==> config.mk <==
export PLATFORM = ihp-sg13g2
export DESIGN_NAME = uart_mmio_ctrl
export DESIGN_NICKNAME = d
export VERILOG_FILES = /design/src/rtl/uart_mmio_ctrl.sv
export SDC_FILE = /design/constraint.sdc
export NUM_CORES = 1
export LEC_CHECK = 0
export ABC_AREA = 1
export BUFFER_PORTS_ARGS = -buffer_cell sg13g2_buf_2
export CAP_MARGIN = 20
export CORE_MARGIN = 20
export CORE_UTILIZATION = 55
export DETAILED_ROUTE_END_ITERATION = 12
export PLACE_DENSITY = 0.81
export SETUP_SLACK_MARGIN = 0.2
export SLEW_MARGIN = 5
export SYNTH_ARGS = -nofsm -noshare
export SYNTH_HDL_FRONTEND = slang
export SYNTH_SLANG_ARGS = --single-unit
==> constraint.sdc <==
create_clock -name clk_i -period 1.2 [get_ports clk_i]
set_input_delay 0.18 -clock clk_i [delete_from_list [all_inputs] [get_ports clk_i]]
set_output_delay 0.18 -clock clk_i [all_outputs]
set_load 0.005 [all_outputs]
==> src/rtl/uart_mmio_ctrl.sv <==
// UART memory-mapped register front end: CONFIG/STATUS/DATA/COMMAND decode, TX holding-register
// sequencer and RX buffer with sticky error flags. Define UART_RX_FIFO_EN for a multi-entry RX FIFO.
module uart_mmio_ctrl #(
  parameter int DATA_WIDTH    = 8,
  parameter int RX_FIFO_DEPTH = 4
) (
  input  logic                  clk_i,
  input  logic                  reset_n_i,
  input  logic [1:0]            cpu_addr_i,
  input  logic                  cpu_wr_en_i,
  input  logic                  cpu_rd_en_i,
  input  logic [DATA_WIDTH-1:0] cpu_wdata_i,
  output logic [DATA_WIDTH-1:0] cpu_rdata_o,
  output logic [DATA_WIDTH-1:0] tx_data_o,
  output logic                  tx_start_o,
  input  logic                  tx_busy_i,
  input  logic [DATA_WIDTH-1:0] rx_data_i,
  input  logic                  rx_valid_i,
  input  logic                  rx_frame_err_i,
  output logic [1:0]            cfg_baud_sel_o,
  output logic                  irq_o
);

  typedef enum logic [1:0] {
    REG_CONFIG  = 2'b00,
    REG_STATUS  = 2'b01,
    REG_DATA    = 2'b10,
    REG_COMMAND = 2'b11
  } uart_reg_offset_e;

  typedef enum logic [1:0] {
    TX_IDLE,
    TX_ISSUE,
    TX_WAIT_BUSY,
    TX_WAIT_DONE
  } tx_state_e;

  if (DATA_WIDTH < 8 || RX_FIFO_DEPTH < 2 || (RX_FIFO_DEPTH & (RX_FIFO_DEPTH - 1)) != 0) begin : g_param_chk
    $error("uart_mmio_ctrl: DATA_WIDTH must be >= 8 and RX_FIFO_DEPTH a power of 2 >= 2");
  end

  // ---------------- access decode (write wins over a same-cycle read)
  logic rd_acc, cfg_wr, data_wr, cmd_wr, data_rd;
  logic cmd_clr, cmd_rx_flush, cmd_tx_flush;
  tx_state_e state_q, state_d;

  assign rd_acc       = cpu_rd_en_i & ~cpu_wr_en_i;
  assign cfg_wr       = cpu_wr_en_i & (cpu_addr_i == REG_CONFIG);
  assign data_wr      = cpu_wr_en_i & (cpu_addr_i == REG_DATA);
  assign cmd_wr       = cpu_wr_en_i & (cpu_addr_i == REG_COMMAND);
  assign data_rd      = rd_acc & (cpu_addr_i == REG_DATA);
  assign cmd_clr      = cmd_wr & cpu_wdata_i[0];
  assign cmd_rx_flush = cmd_wr & cpu_wdata_i[1];
  assign cmd_tx_flush = cmd_wr & cpu_wdata_i[2] & (state_q == TX_IDLE);

  // ---------------- CONFIG
  logic [4:0] cfg_q;

  always_ff @(posedge clk_i) begin
    if (!reset_n_i)  cfg_q <= '0;
    else if (cfg_wr) cfg_q <= cpu_wdata_i[4:0];
  end

  assign cfg_baud_sel_o = cfg_q[3:2];

  // ---------------- TX holding register and sequencer
  logic [DATA_WIDTH-1:0] hold_q, hold_d, tx_data_q, tx_data_d;
  logic                  hold_full_q, hold_full_d, tx_ready, tx_ovf_set;

  // The holding register counts as empty during ISSUE since it is being handed off that cycle.
  assign tx_ready = ~hold_full_q | (state_q == TX_ISSUE);

  always_comb begin
    state_d     = state_q;
    hold_d      = hold_q;
    hold_full_d = hold_full_q;
    tx_data_d   = tx_data_q;
    tx_ovf_set  = 1'b0;
    case (state_q)
      TX_IDLE: begin
        if (hold_full_q && cfg_q[0] && !cmd_tx_flush) begin
          state_d   = TX_ISSUE;
          tx_data_d = hold_q;
        end
      end
      TX_ISSUE: begin
        hold_full_d = 1'b0;
        state_d     = TX_WAIT_BUSY;
      end
      TX_WAIT_BUSY: if (tx_busy_i)  state_d = TX_WAIT_DONE;
      TX_WAIT_DONE: if (!tx_busy_i) state_d = TX_IDLE;
      default:      state_d = TX_IDLE;
    endcase
    if (cmd_tx_flush) hold_full_d = 1'b0;
    if (data_wr) begin
      if (tx_ready) begin
        hold_d      = cpu_wdata_i;
        hold_full_d = 1'b1;
      end else begin
        tx_ovf_set  = 1'b1;
      end
    end
  end

  always_ff @(posedge clk_i) begin
    if (!reset_n_i) begin
      state_q     <= TX_IDLE;
      hold_q      <= '0;
      hold_full_q <= 1'b0;
      tx_data_q   <= '0;
    end else begin
      state_q     <= state_d;
      hold_q      <= hold_d;
      hold_full_q <= hold_full_d;
      tx_data_q   <= tx_data_d;
    end
  end

  assign tx_start_o = (state_q == TX_ISSUE);
  assign tx_data_o  = tx_data_q;

  // ---------------- RX buffer
  logic                  rx_push_req, rx_frame_set, rx_pop, rx_push, rx_ovr_set;
  logic                  rx_nonempty, rx_full;
  logic [DATA_WIDTH-1:0] rx_head;

  assign rx_push_req  = rx_valid_i & cfg_q[1] & ~rx_frame_err_i;
  assign rx_frame_set = rx_valid_i & cfg_q[1] & rx_frame_err_i;
  assign rx_pop       = data_rd & rx_nonempty;
  // A same-cycle pop frees the slot before the push lands.
  assign rx_ovr_set   = rx_push_req & rx_full & ~rx_pop;
  assign rx_push      = rx_push_req & ~rx_ovr_set & ~cmd_rx_flush;

`ifdef UART_RX_FIFO_EN
  localparam int PW = $clog2(RX_FIFO_DEPTH);
  logic [DATA_WIDTH-1:0] rx_mem [RX_FIFO_DEPTH];
  logic [PW-1:0]         rx_wptr_q, rx_rptr_q;
  logic [PW:0]           rx_cnt_q;

  assign rx_nonempty = (rx_cnt_q != '0);
  assign rx_full     = (rx_cnt_q == (PW+1)'(RX_FIFO_DEPTH));
  assign rx_head     = rx_mem[rx_rptr_q];

  always_ff @(posedge clk_i) begin
    if (rx_push) rx_mem[rx_wptr_q] <= rx_data_i;
  end

  always_ff @(posedge clk_i) begin
    if (!reset_n_i || cmd_rx_flush) begin
      rx_wptr_q <= '0;
      rx_rptr_q <= '0;
      rx_cnt_q  <= '0;
    end else begin
      if (rx_push) rx_wptr_q <= rx_wptr_q + 1'b1;
      if (rx_pop)  rx_rptr_q <= rx_rptr_q + 1'b1;
      case ({rx_push, rx_pop})
        2'b10:   rx_cnt_q <= rx_cnt_q + 1'b1;
        2'b01:   rx_cnt_q <= rx_cnt_q - 1'b1;
        default: rx_cnt_q <= rx_cnt_q;
      endcase
    end
  end
`else
  logic [DATA_WIDTH-1:0] rx_byte_q;
  logic                  rx_full_q;

  assign rx_nonempty = rx_full_q;
  assign rx_full     = rx_full_q;
  assign rx_head     = rx_byte_q;

  always_ff @(posedge clk_i) begin
    if (!reset_n_i) begin
      rx_byte_q <= '0;
      rx_full_q <= 1'b0;
    end else if (cmd_rx_flush) begin
      rx_full_q <= 1'b0;
    end else if (rx_push) begin
      rx_byte_q <= rx_data_i;
      rx_full_q <= 1'b1;
    end else if (rx_pop) begin
      rx_full_q <= 1'b0;
    end
  end
`endif

  // ---------------- sticky flags: a new error beats a same-cycle clear
  logic overrun_q, frame_err_q, tx_ovf_q;

  always_ff @(posedge clk_i) begin
    if (!reset_n_i) begin
      overrun_q   <= 1'b0;
      frame_err_q <= 1'b0;
      tx_ovf_q    <= 1'b0;
    end else begin
      overrun_q   <= rx_ovr_set   | (overrun_q   & ~cmd_clr);
      frame_err_q <= rx_frame_set | (frame_err_q & ~cmd_clr);
      tx_ovf_q    <= tx_ovf_set   | (tx_ovf_q    & ~cmd_clr);
    end
  end

  // ---------------- read data
  logic [5:0]            status;
  logic [DATA_WIDTH-1:0] rdata_q;

  assign status = {tx_ovf_q, tx_busy_i, frame_err_q, overrun_q, rx_nonempty, tx_ready};

  always_ff @(posedge clk_i) begin
    if (!reset_n_i) begin
      rdata_q <= '0;
    end else if (rd_acc) begin
      case (cpu_addr_i)
        REG_CONFIG: rdata_q <= {{(DATA_WIDTH-5){1'b0}}, cfg_q};
        REG_STATUS: rdata_q <= {{(DATA_WIDTH-6){1'b0}}, status};
        REG_DATA:   rdata_q <= rx_nonempty ? rx_head : '0;
        default:    rdata_q <= '0;
      endcase
    end
  end

  assign cpu_rdata_o = rdata_q;
  assign irq_o       = cfg_q[4] & rx_nonempty;

endmodule
======== Word-level counts from Yosys, hierarchy flattened ========
Index checks and enable logic that the tools add are counted.
storage, ports and cells
  input port bits ......................... 25
  output and inout port bits .............. 20
  word-level logic and storage cells ...... 78
  bits in registers ....................... 44
operators by class
  bitwise operators ....................... 33
  multiplexer cells ....................... 14
  equality and inequality tests ........... 9
  reductions and logical operators ........ 11
operator list
  kind                                           number
  case mux 8 bit (3 select lines)                1
  bitwise AND 1 bit                              21
  == test 2 bit, second input constant           4
  two-way mux 1 bit                              8
  two-way mux 8 bit                              1
  inverter 1 bit                                 8
  case mux 2 bit (4 select lines)                1
  two-way mux 2 bit                              3
  AND reduction 2 bit                            3
  == test 2 x 1 -> 1 bit, second input constant  2
  logical NOT 2 bit                              2
  != test 2 bit, second input constant           2
  OR 1 bit                                       4
  AND reduction 3 bit                            1
  logical AND 1 bit                              2
  != test 2 x 1 -> 1 bit, second input constant  1
  nonzero test 2 bit                             1
  OR reduction 2 bit                             1
  logical NOT 1 bit                              1

======== Depth between registers and ports, before layout ========
Gate-level depths: netlist (run 1).
  depth after elaboration ................. 10
  gate-level depth with buffers ........... 7
  depth with buffers taken out ............ 7

======== Worst setup path after synthesis (run 1) ========
OpenSTA, ideal clock, no wires.
  path kind ............................... reg2reg
  from .................................... reg cfg_q[1]
  to ...................................... reg rx_byte_q[0]
  required time ........................... 1.079 ns
  clock period less this slack ............ 0.882 ns
  cell stages (with the launch flop) ...... 8
  path buffers ............................ 1
  arrival ................................. 0.761 ns
  setup slack ............................. 0.318 ns
  setup time .............................. 0.121 ns
  path through ............................ dfrbpq_1 > nand2_1 > nor2_1 > nor2b_1 > buf_2 > nand2_2 > nand2b_1 > nor2b_1
between the ends
  word-level cells in the longest chain between the ends .. 8
ends and longest elaborated chain
  item                                line  RTL
  start, declared                     57    logic [4:0] cfg_q;
  start signal, assigned              61    else if (cfg_wr) cfg_q <= cpu_wdata_i[4:0];
  bitwise AND 1 bit (*) (2 in a row)  127   assign rx_push_req = rx_valid_i & cfg_q[1] & ~rx_frame_err_i;
  bitwise AND 1 bit (2 in a row)      131   assign rx_ovr_set = rx_push_req & rx_full & ~rx_pop;
  inverter 1 bit                      132   assign rx_push = rx_push_req & ~rx_ovr_set & ~cmd_rx_flush;
  bitwise AND 1 bit (*) (2 in a row)  132
  AND reduction 2 bit (no line) (*)   n/a
  end signal, assigned                178   rx_byte_q <= rx_data_i;
  end, declared                       164   logic [DATA_WIDTH-1:0] rx_byte_q;
Mark *: on every way between the ends. The rest lies on a longest branch, timed or not.
A chain may end at the register's enable or synchronous reset.

======== Final worst setup path (run 1) ========
  from .................................... reg state_q[0]
  to ...................................... reg hold_q[7]
between the ends
  word-level cells in the longest chain between the ends .. 3
ends and longest elaborated chain
  item                           line  RTL
  start, declared                45    tx_state_e state_q, state_d;
  start signal, assigned         112   state_q <= state_d;
  == test 2 x 1 -> 1 bit         71    assign tx_ready = ~hold_full_q | (state_q == TX_ISSUE);
  OR 1 bit                       71
  AND reduction 2 bit (no line)  n/a
  end signal, assigned           113   hold_q <= hold_d;
  end, declared                  67    logic [DATA_WIDTH-1:0] hold_q, hold_d, tx_data_q, tx_data_d;
Every way passes these cells.

==> results.md, run 1 <==
* Crit-path max FO at 8
* VDD IR max at 0.00689 V
* Later-pin clock latency in the skew report at 0.22 ns
* Clock share of power at 21.3%
* Internal power at 2.38 mW
* Syn Inst Count at 248
* Total congestion overflow at 0
* CTS tree: done
* Worst Skew at 0.00267 ns
* # IOs at 45
* Cell Chain, Critical Path: inv_1 > nor2_1 > o21ai_1 > buf_1 > o21ai_1 > a21oi_1
* Hpwl dp at 5.73 mm
* Area delta synth->final at 25.6%
* Core footprint at 0.00659 mm2
* Via-to-Cell Ratio at 5.09
* Residual DRC at 0
* Post-route minimum period at 0.950 ns
* Sw Pwr at 429 uW
* Yosys cell types at 21
* Max-Cap Viols at 0
* Full die area at 0.0152 mm2
* Number of global-route vias before repair at 1909
* Worst EP arrival at 1.05 ns
* Share of post-route cells with drive strength above 1 at 19.5%
* Sequential power share at 72.8%
* Reg clk slew, reported paths at 0.04 ns
* Finished Cell Area at 0.00479 mm2
* Multi-input logic area at 0.00140 mm2
* Worst path required time at 1.30 ns
* H-Tree Depth at 3
* Global-route wire length before repair at 11.4 mm
* Global-route usage over all layers at 6.69%
* Mapped cell area at 0.00381 mm2
* Drt first-iter violations at 81
* Combinational Power Share at 5.9%
* Nets at 382
* Cell Pwr Density at 588 mW/mm2
* Vias at 1827
* Slew headroom at 92.0%
* Largest stage delay on the critical path at 0.19 ns
* Initial Utilization at 57.9%
* Fill count at 337
* Leakage at 131 nW
* RePlAce Congestion at 0.522
* Post-route ant nets at 0
* Antenna diodes at 0
* Tap Cells at 0
* RSZ-0062 raised after global routing: false
* Clock Tree Buf Depth at 2
* Hold Crit Class: in -> reg
* Flop-to-flop setup slack at 0.25 ns
* Average size of a mapped cell at 15.4 um2
* Kind of end point of the critical path: flop
* Register area share after synthesis at 56.5%
* Die Width at 123 um
* Number of iterations in the first detailed-routing pass at 4
* Clk sinks at 44
* Placement Rows at 21
* Max Freq at 1050 MHz
* Post-route clock period utilization at 79.1%
* Clk Tree Root Cell: buf_4
* Warnings, synthesis at 1
* Hold-fix buffer count after cts at 0
* Hold Path Stages at 3
* Worst setup startpoint: state_q[0]
* Slew Limit Fails at 0
* CP max-delay cell: dfrbpq_1
* Placed Area at 0.00457 mm2
* Largest net degree at the start of global routing at 9
* Max-fanout violation count at 0
* R2r startpoint: state_q[0]
* Initial antenna violation count at 0
* Worst Reg-to-Reg Cells at 6
* Kind of critical path: reg -> reg
* Sw frac at 15.3%
* Sequential Area at 0.00216 mm2
* Final setup fails at 0
* Final WL at 7.04 mm
* Reg2reg end: hold_q[7]
* Die Ht at 123 um
* Critical Path Source Type: flop
* WL/cell at 19.6 um
* CTS buffer count at 9
* Status: complete, no violations
* Buffers added on ports at 44
* CP Capture Point: hold_q[7]
* Final hold viol count at 0
* Most Frequent Cell on Critical Path: o21ai_1
* Slew @ Worst Pin at 0.200 ns
* Setup TNS at 0 ns
* Post-synthesis register bit count at 44
[power groups by stage]
stage          combinational (mW)  clock (mW)  sequential [mW]
2_1_floorplan              0.0919           0             2.07
3_3_place_gp                0.156           0             2.07
3_5_place_dp                0.160           0             2.07
4_1_cts                     0.162       0.616             2.05
5_1_grt                     0.188       0.669             2.05
6_report                    0.166       0.599             2.05
[synth_stat cells]
master / n / area [um2]
nor3_1: 12 / 109
tiehi: 1 / 7.26
nor2_2: 1 / 10.9
o21ai_1: 22 / 200
buf_2: 2 / 18.1
buf_1: 7 / 50.8
a22oi_1: 4 / 43.4
inv_1: 33 / 180
and3_1: 1 / 12.7
nand2b_2: 1 / 14.5
nand2_1: 23 / 167
inv_2: 1 / 7.26
nand2_2: 6 / 65.3
nand2b_1: 9 / 81.6
nor2_1: 27 / 196
nor2b_1: 12 / 109
a21oi_1: 30 / 272
nand3_1: 10 / 90.7
and2_1: 1 / 9.07
dfrbpq_1: 44 / 2160
buf_4: 1 / 14.5
[cell families (layout without fill, tap and decap cells)]
family | after synthesis | after routing | share of synthesized area (%)
AOI/OAI and AO/OA | 56 | 56 | 13.5
DFF | 44 | 44 | 56.5
and+or+nand+nor | 103 | 103 | 22.7
other | 1 | 44 | 0.190
buffers and inverters | 44 | 112 | 7.09
[worst min path at each step]
stage,startpoint,end,slack (ns)
floorplan,hold_q[0],hold_q[0],0.27
global placement,hold_q[1],hold_q[1],0.28
detailed placement,hold_q[2],hold_q[2],0.28
CTS,tx_busy_i,state_q[0],0.14
global route,rx_valid_i,frame_err_q,0.14
finish,tx_busy_i,state_q[0],0.15
[critical path, delay by kind of cell, from the launching register on]
| kind | cells | cell delay, ns |
|---|---|---|
| compound gates | 3 | 0.30 |
| buf+inv | 2 | 0.21 |
| simple gates | 1 | 0.13 |
| flops | 1 | 0.19 |
[routing by layer]
metal	wire, um	GRT usage (%)	vias up
Metal1	-	-	1012
Metal4	172	0	2
Metal2	3950	18.1	783
Metal5	1	0	-
Metal3	2920	9.70	30
[cell type report]
class,count,share of cell area [%]
clock buffer,9,2.73
clock inverter,4,0.455
inverter,34,3.98
multi-input combinational,159,29.3
sequential,44,45.0
tie,44,6.67
timing repair buffer,65,11.9
[timing repair]
item / 4_1_cts / 5_1_grt
cloned: 0 / 0
pin swaps: 2 / 1
resized for setup: 1 / 8
setup buffers: 3 / 1
endpoints found under the setup margin: 9 / 17
[cells in the final DEF (no fill, tap or decap), drive strengths merged]
cell type	n
nor3	12
nor2b	12
nand2b	10
dfrbpq	44
inv	38
o21ai	22
nand2	29
a22oi	4
a21oi	30
nand3	10
nor2	28
and3	1
and2	1
tiehi	44
buf	74
[per-stage QoR]
stage          util (%)  setup slack (ns)  power [mW]  std cells  hold WS (ns)
3_3_place_gp       69.3             0.182        2.23        342         0.278
6_report           72.7             0.250        2.81        359         0.148
4_1_cts            72.0             0.207        2.83        358         0.138
3_5_place_dp       69.3             0.131        2.23        342         0.281
2_1_floorplan         -             0.318        2.16        291         0.267
5_1_grt            72.7             0.188        2.91        359         0.144
[state kept, by name (all words and copies together) (netlist names)]
register	cells
cfg_q	5
cpu_rdata_o	8
frame_err_q	1
hold_full_q	1
hold_q	8
overrun_q	1
rx_byte_q	8
rx_full	1
state_q	2
tx_data_o	8
tx_ovf_q	1
Note: power is estimated with default switching activity, not from simulation.
==> run 2: changes to the inputs <==
- clock period: 1.2 -> 0.91 ns (I/O delays scaled with it)
==> run 2 against run 1 <==
Effect of this change: fmax rose by 5.1%; count of clock-buffer cells in the layout rose by 3; core utilization rose by 9.7 points; via count rose by 7.8%; critical path depth rose by 2; global-route usage rose by 0.58 points; combinational power rose by 64%; clock skew rose by 0.0012 ns; worst hold slack got worse by 0.044 ns; sequential power rose by 32%; sequential share of layout area fell by 5.2 points; cell count rose by 9.5%; largest power group unchanged.
==> results.md, run 2 (synthesis results as in run 1) <==
* Slew Limit Fails at 0 (unchanged)
* Antenna diodes at 0 (unchanged)
* Buffers added on ports at 44 (unchanged)
* Core footprint at 0.00659 mm2 (unchanged)
* Post-Route Utilization at 82.4% (+9.7 points)
* Final WL at 8.01 mm (+14%)
* # IOs at 45 (unchanged)
* CP max-delay cell: dfrbpq_1
* Area delta synth->final at 42.3%
* Finished Cell Area at 0.00543 mm2 (+13%)
* Vias at 1970 (+7.8%)
* Largest stage delay on the critical path at 0.18 ns (about the same)
* CTS buffer count at 9 (unchanged)
* Max-Cap Viols at 0 (unchanged)
* Sequential power share at 70.3% (-2.5 points)
* Worst path required time at 1.02 ns (-0.28 ns)
* Drt first-iter violations at 155 (+91%)
* Global-route usage over all layers at 7.27% (+0.58 points)
* Kind of critical path: reg -> reg
* Number of iterations in the first detailed-routing pass at 4 (unchanged)
* Cell Chain, Critical Path: inv_1 > buf_2 > nor3_2 > nand2_2 > buf_8 > buf_8 > nor2_2 > nor3_2
* Inst Count DP at 359 (+5.0%)
* Post-route minimum period at 0.903 ns (-0.0462 ns)
* Worst Skew at 0.00391 ns (+0.00124 ns)
* Share of post-route cells with drive strength above 1 at 34.6% (+15 points)
* Clk Tree Root Cell: buf_4
* Die Ht at 123 um (unchanged)
* Tap Cells at 0 (unchanged)
* Slew headroom at 89.2% (-2.8 points)
* Leakage at 109 nW (-17%)
* Internal power at 3.21 mW (+35%)
* Kind of end point of the critical path: flop
* Clk sinks at 44 (unchanged)
* Die Width at 123 um (unchanged)
* Final non-filler cell total at 393 (+9.5%)
* Status: complete, no violations
* Reg clk slew, reported paths at 0.05 ns (about the same)
* Hold Crit Class: in -> reg
* Worst EP arrival at 1.01 ns (-0.04 ns)
* Full die area at 0.0152 mm2 (unchanged)
* RePlAce Congestion at 0.522 (about the same)
* Max-fanout violation count at 0 (unchanged)
* Crit-path max FO at 4 (-4)
* Nets at 413 (+8.1%)
* Later-pin clock latency in the skew report at 0.23 ns (about the same)
* Commonest non-fill, non-tap cell in the layout: buf_2
* Post-route ant nets at 0 (unchanged)
* Initial Utilization at 57.9% (unchanged)
* Combinational Power Share at 7.1% (+1.2 points)
* RSZ-0062 raised after global routing: true
* WL/cell at 20.4 um (+3.9%)
* Largest net degree at the start of global routing at 9 (unchanged)
* Placement Rows at 21 (unchanged)
* Number of global-route vias before repair at 2027 (+6.2%)
* Max Freq at 1110 MHz (+5.1%)
* Sw frac at 16.5% (+1.2 points)
* H-Tree Depth at 3 (unchanged)
* Cell Pwr Density at 708 mW/mm2 (+21%)
* Initial antenna violation count at 0 (unchanged)
* Final hold viol count at 0 (unchanged)
* Clock share of power at 22.6% (+1.3 points)
* Residual DRC at 0 (unchanged)
* Placed Area at 0.00483 mm2 (+5.7%)
* Most frequent cells in the layout: buf_2, tiehi, dfrbpq_1
* Global-route wire length before repair at 12.2 mm (+6.7%)
* Hpwl dp at 5.84 mm (+2.0%)
* Sw Pwr at 634 uW (+48%)
* Hold-fix buffer count after cts at 0 (unchanged)
* CTS tree: done
* Critical Path Source Type: flop
* Post-route clock period utilization at 99.3% (+20 points)
* Via-to-Cell Ratio at 5.01 (-1.5%)
* Slew @ Worst Pin at 0.270 ns (+0.0701 ns)
* WHS at 0.104 ns (-0.0440 ns)
* VDD IR max at 0.0115 V (+66%)
* Clock Tree Buf Depth at 2 (unchanged)
* Total congestion overflow at 0 (unchanged)
* Final setup fails at 0 (unchanged)
[run 2: area by class of cell]
cell class | count | area [um2]
repair buffers | 96 | 967
clock inverters | 4 | 21.8
flip-flops and latches | 44 | 2160
inverters | 34 | 210
multi-input cells | 159 | 1590
tie cells | 44 | 319
fillers | 268 | 1160
clock buffers | 12 | 152
[run 2: path summary, 6_finish.rpt]
check                   start           end  slack [ns]  cells after the start
setup / recovery  hold_full_q  tx_data_o[4]       0.007                      8
hold / removal      tx_busy_i    state_q[0]        0.10                      3
setup reg to reg  hold_full_q  tx_data_o[4]       0.007                      8
hold reg to reg     hold_q[6]     hold_q[6]        0.30                      2
[run 2: timing repair]
item,4_1_cts,5_1_grt
pin swaps,14,12
setup buffers,15,3
resized for setup,33,29
setup endpoints to repair,39,41
[run 2: layer usage]
metal | global-route usage, % | wire length [um] | part of all wire [%]
Metal4 | 0.308 | 268 | 3.3
Metal3 | 10.7 | 3220 | 40
Metal2 | 19.1 | 4520 | 56
Metal5 | 0 | 0 | 0
[run 2: power groups by stage]
| stage | Sequential [mW] | Combinational, mW | Clock [mW] |
|---|---|---|---|
| after global routing | 2.70 | 0.303 | 0.950 |
| after CTS | 2.70 | 0.252 | 0.873 |
| after floorplan | 2.73 | 0.131 | 0 |
| after detailed placement | 2.74 | 0.238 | 0 |
| final | 2.70 | 0.273 | 0.868 |
| after global placement | 2.73 | 0.233 | 0 |
[run 2: per-stage QoR]
| stage | power [mW] | setup WS, ns | setup TNS (ns) |
|---|---|---|---|
| global route | 3.96 | -0.0533 | -0.535 |
| floorplan | 2.86 | 0.0368 | 0 |
| CTS | 3.83 | 0.0242 | 0 |
| detailed placement | 2.97 | -0.0262 | -0.0898 |
| finish | 3.85 | 0.00655 | 0 |
| global placement | 2.97 | -0.00102 | -0.00102 |
[run 2: worst max-delay path: cells and delay by family (launching register included)]
family | cells | cell delay (ns)
buf+inv | 4 | 0.32
flops | 1 | 0.18
simple gates | 4 | 0.30
==> run 3: changes to the inputs <==
- CORE_MARGIN: 20 -> not set
==> run 3 against run 2 <==
Effect of this change: count of clock-buffer cells in the layout decreased by 1; core utilization up 1.0 points; via count increased by 2.6%; routed wire length fell by 1.5%; sequential power hardly changed; cell count down 0.25%; the run now ends with negative setup slack unresolved; die area fell by 7.9%; setup slack lost 0.0092 ns; global-route usage grew 0.84 points; clock power decreased by 3.2%; flip-flop and latch count unchanged; power decreased by 0.67%.
==> results.md, run 3 (synthesis results as in run 1) <==
* Status: finished, violations left
* Failing checks: negative setup slack
* Reg2reg end: rx_byte_q[6]
* Buffers added on ports at 44 (unchanged)
* Hold Crit Class: in -> reg
* Final WL at 7.89 mm (-1.5%)
* Post-route clock period utilization at 100% (+1.0 points)
* Antenna diodes at 0 (unchanged)
* Kind of critical path: reg -> reg
* Wire length on Metal2 at 4.58 mm (+1.3%)
* Hold Path Stages at 3 (unchanged)
* RSZ-0062 raised after global routing: true
* Most frequent cells in the layout: buf_2, tiehi, dfrbpq_1
* # IOs at 45 (unchanged)
* WHS at 0.108 ns (+0.00458 ns)
* CP top delay family: simple AND/OR/NAND/NOR gates
* Worst path required time at 1.02 ns (about the same)
* WP depth at 8 (unchanged)
* Nets at 413 (unchanged)
* CP max-delay cell: dfrbpq_2
* Metal3 wire length at 3.04 mm (-5.6%)
* Initial Utilization at 58.2% (+0.34 points)
* Placement Rows at 21 (unchanged)
* Max Freq at 1100 MHz (-1.0%)
* Via-to-Cell Ratio at 5.16 (+2.9%)
* Sequential Area at 0.00217 mm2 (about the same)
* Number of global-route vias before repair at 2017 (-0.49%)
* Share of post-route cells with drive strength above 1 at 34.9% (+0.34 points)
* Max-fanout violation count at 0 (unchanged)
* Finished Cell Area at 0.00546 mm2 (+0.64%)
* Setup TNS at -0.00266 ns (-0.00266 ns)
* Area delta synth->final at 43.2%
* Global-route wire length before repair at 12.5 mm (+2.1%)
* Final hold viol count at 0 (unchanged)
* Crit-path max FO at 3 (-1)
* Post-Place Worst Slack at -0.0171 ns (+0.00918 ns)
* Hpwl dp at 5.64 mm (-3.4%)
* Most Frequent Cell on Critical Path: nand2_2
* CTS tree: done
* Core footprint at 0.00655 mm2 (-0.58%)
* Commonest non-fill, non-tap cell in the layout: buf_2
* Cell Chain, Critical Path: nand2_2 > nor2_2 > nand2_2 > nand2_2 > nand2_2 > buf_2 > nand2b_1 > nor2b_1
* VDD IR max at 0.00824 V (-28%)
* Reg clk slew, reported paths at 0.05 ns (about the same)
* Post-route minimum period at 0.913 ns (+0.00922 ns)
* Hold-fix buffer count after cts at 0 (unchanged)
* Initial antenna violation count at 0 (unchanged)
* Number of iterations in the first detailed-routing pass at 4 (unchanged)
* Clock Tree Buf Depth at 2 (unchanged)
* Tap Cells at 0 (unchanged)
* Global-route usage over all layers at 8.10% (+0.84 points)
* CP Capture Point: rx_byte_q[6]
* Cell Pwr Density at 699 mW/mm2 (-1.3%)
* CTS buffer count at 9 (unchanged)
* Clk sinks at 44 (unchanged)
* WL/cell at 20.1 um (-1.2%)
* Metal4 Routed Length at 268 um (unchanged)
* Hold path startpoint: rx_valid_i
* Clk Tree Root Cell: buf_4
* RePlAce Congestion at 0.501 (-4.2%)
* Worst Reg-to-Reg Cells at 8 (unchanged)
* Later-pin clock latency in the skew report at 0.23 ns (about the same)
* Critical Path Source Type: flop
* Residual DRC at 0 (unchanged)
* Max Used Layer: Metal4
* Vias at 2021 (+2.6%)
* Worst Skew at 0.00587 ns (+0.00195 ns)
* Die Width at 118 um (-4.1%)
* Full die area at 0.0140 mm2 (-7.9%)
* Multi-input logic area at 0.00159 mm2 (-0.23%)
* Worst setup startpoint: rx_full
* Placed Area at 0.00480 mm2 (-0.56%)
* Largest net degree at the start of global routing at 9 (unchanged)
* R2r startpoint: rx_full
* Worst Slack Setup Final at -0.00266 ns (-0.00922 ns)
* Total congestion overflow at 0 (unchanged)
* Kind of end point of the critical path: flop
* Largest stage delay on the critical path at 0.22 ns (+0.04 ns)
* Slew @ Worst Pin at 0.239 ns (-0.0309 ns)
* Worst EP arrival at 1.02 ns (about the same)
* Max-Cap Viols at 0 (unchanged)
* Post-route ant nets at 0 (unchanged)
* Drt first-iter violations at 108 (-30%)
* Leakage at 109 nW (about the same)
* Flop-to-flop setup slack at -0.003 ns (about the same)
* Slew Limit Fails at 0 (unchanged)
* Slew headroom at 90.5% (+1.2 points)
* Buf/Inv on CP at 1 (-3)
* Die Ht at 118 um (-4.1%)
* Fill count at 247 (-7.8%)
* H-Tree Depth at 3 (unchanged)
* Final setup fails at 1 (+1)
-- run 3: cell types whose count changed in the layout (fill, tap and decap cells not counted), moves of 2 or more --
| cell | change |
|---|---|
| nor2_2 | -4 |
| a21oi_2 | -2 |
| nor3_1 | -2 |
| nor3_2 | +2 |
| buf_1 | -2 |
| a21oi_1 | +2 |
| nor2_1 | +4 |
-- run 3: power breakdown --
| group | switching [mW] | internal [mW] |
|---|---|---|
| clock network | 0.438 | 0.401 |
| registers | 0.0232 | 2.68 |
| logic | 0.156 | 0.117 |
| total | 0.618 | 3.20 |
-- run 3: stage by stage --
step	cells	utilization (%)	power, mW
6_report	392	83.4	3.82
2_1_floorplan	291	-	2.86
4_1_cts	385	80.8	3.82
5_1_grt	392	83.4	3.95
3_3_place_gp	352	73.2	2.97
3_5_place_dp	352	73.2	2.97
-- run 3: layer usage --
metal   global-route usage (%)  up-vias
Metal1                       -     1074
Metal2                    22.8      889
Metal3                    11.1       58
Metal4                       0        0
Metal5                       0        -
-- run 3: worst min-delay path by stage --
stage | slack, ns | endpoint
after floorplan | 0.25 | state_q[0]
after global placement | 0.28 | hold_q[7]
after detailed placement | 0.29 | hold_q[7]
after CTS | 0.10 | frame_err_q
after global routing | 0.09 | state_q[0]
final | 0.11 | frame_err_q
-- run 3: what timing repair did --
item,4_1_cts,5_1_grt
pin swaps,12,13
resized for setup,35,24
setup buffers,18,7
endpoints found under the setup margin,37,42
-- run 3: cell type report --
| cell class | instances | share of cell area, % |
|---|---|---|
| Sequential cell | 44 | 39.7 |
| Tie cell | 44 | 5.85 |
| Clock buffer | 11 | 2.66 |
| Inverter | 34 | 3.95 |
| Multi-Input combinational cell | 159 | 29.1 |
| Clock inverter | 4 | 0.399 |
| Timing Repair Buffer | 96 | 18.4 |
-- run 3: worst reg2reg max path: stages, from the launching register on --
cell,delay [ns]
dfrbpq_2,0.22
nand2_2,0.06
nor2_2,0.08
nand2_2,0.07
nand2_2,0.08
nand2_2,0.07
buf_2,0.10
nand2b_1,0.04
nor2b_1,0.09
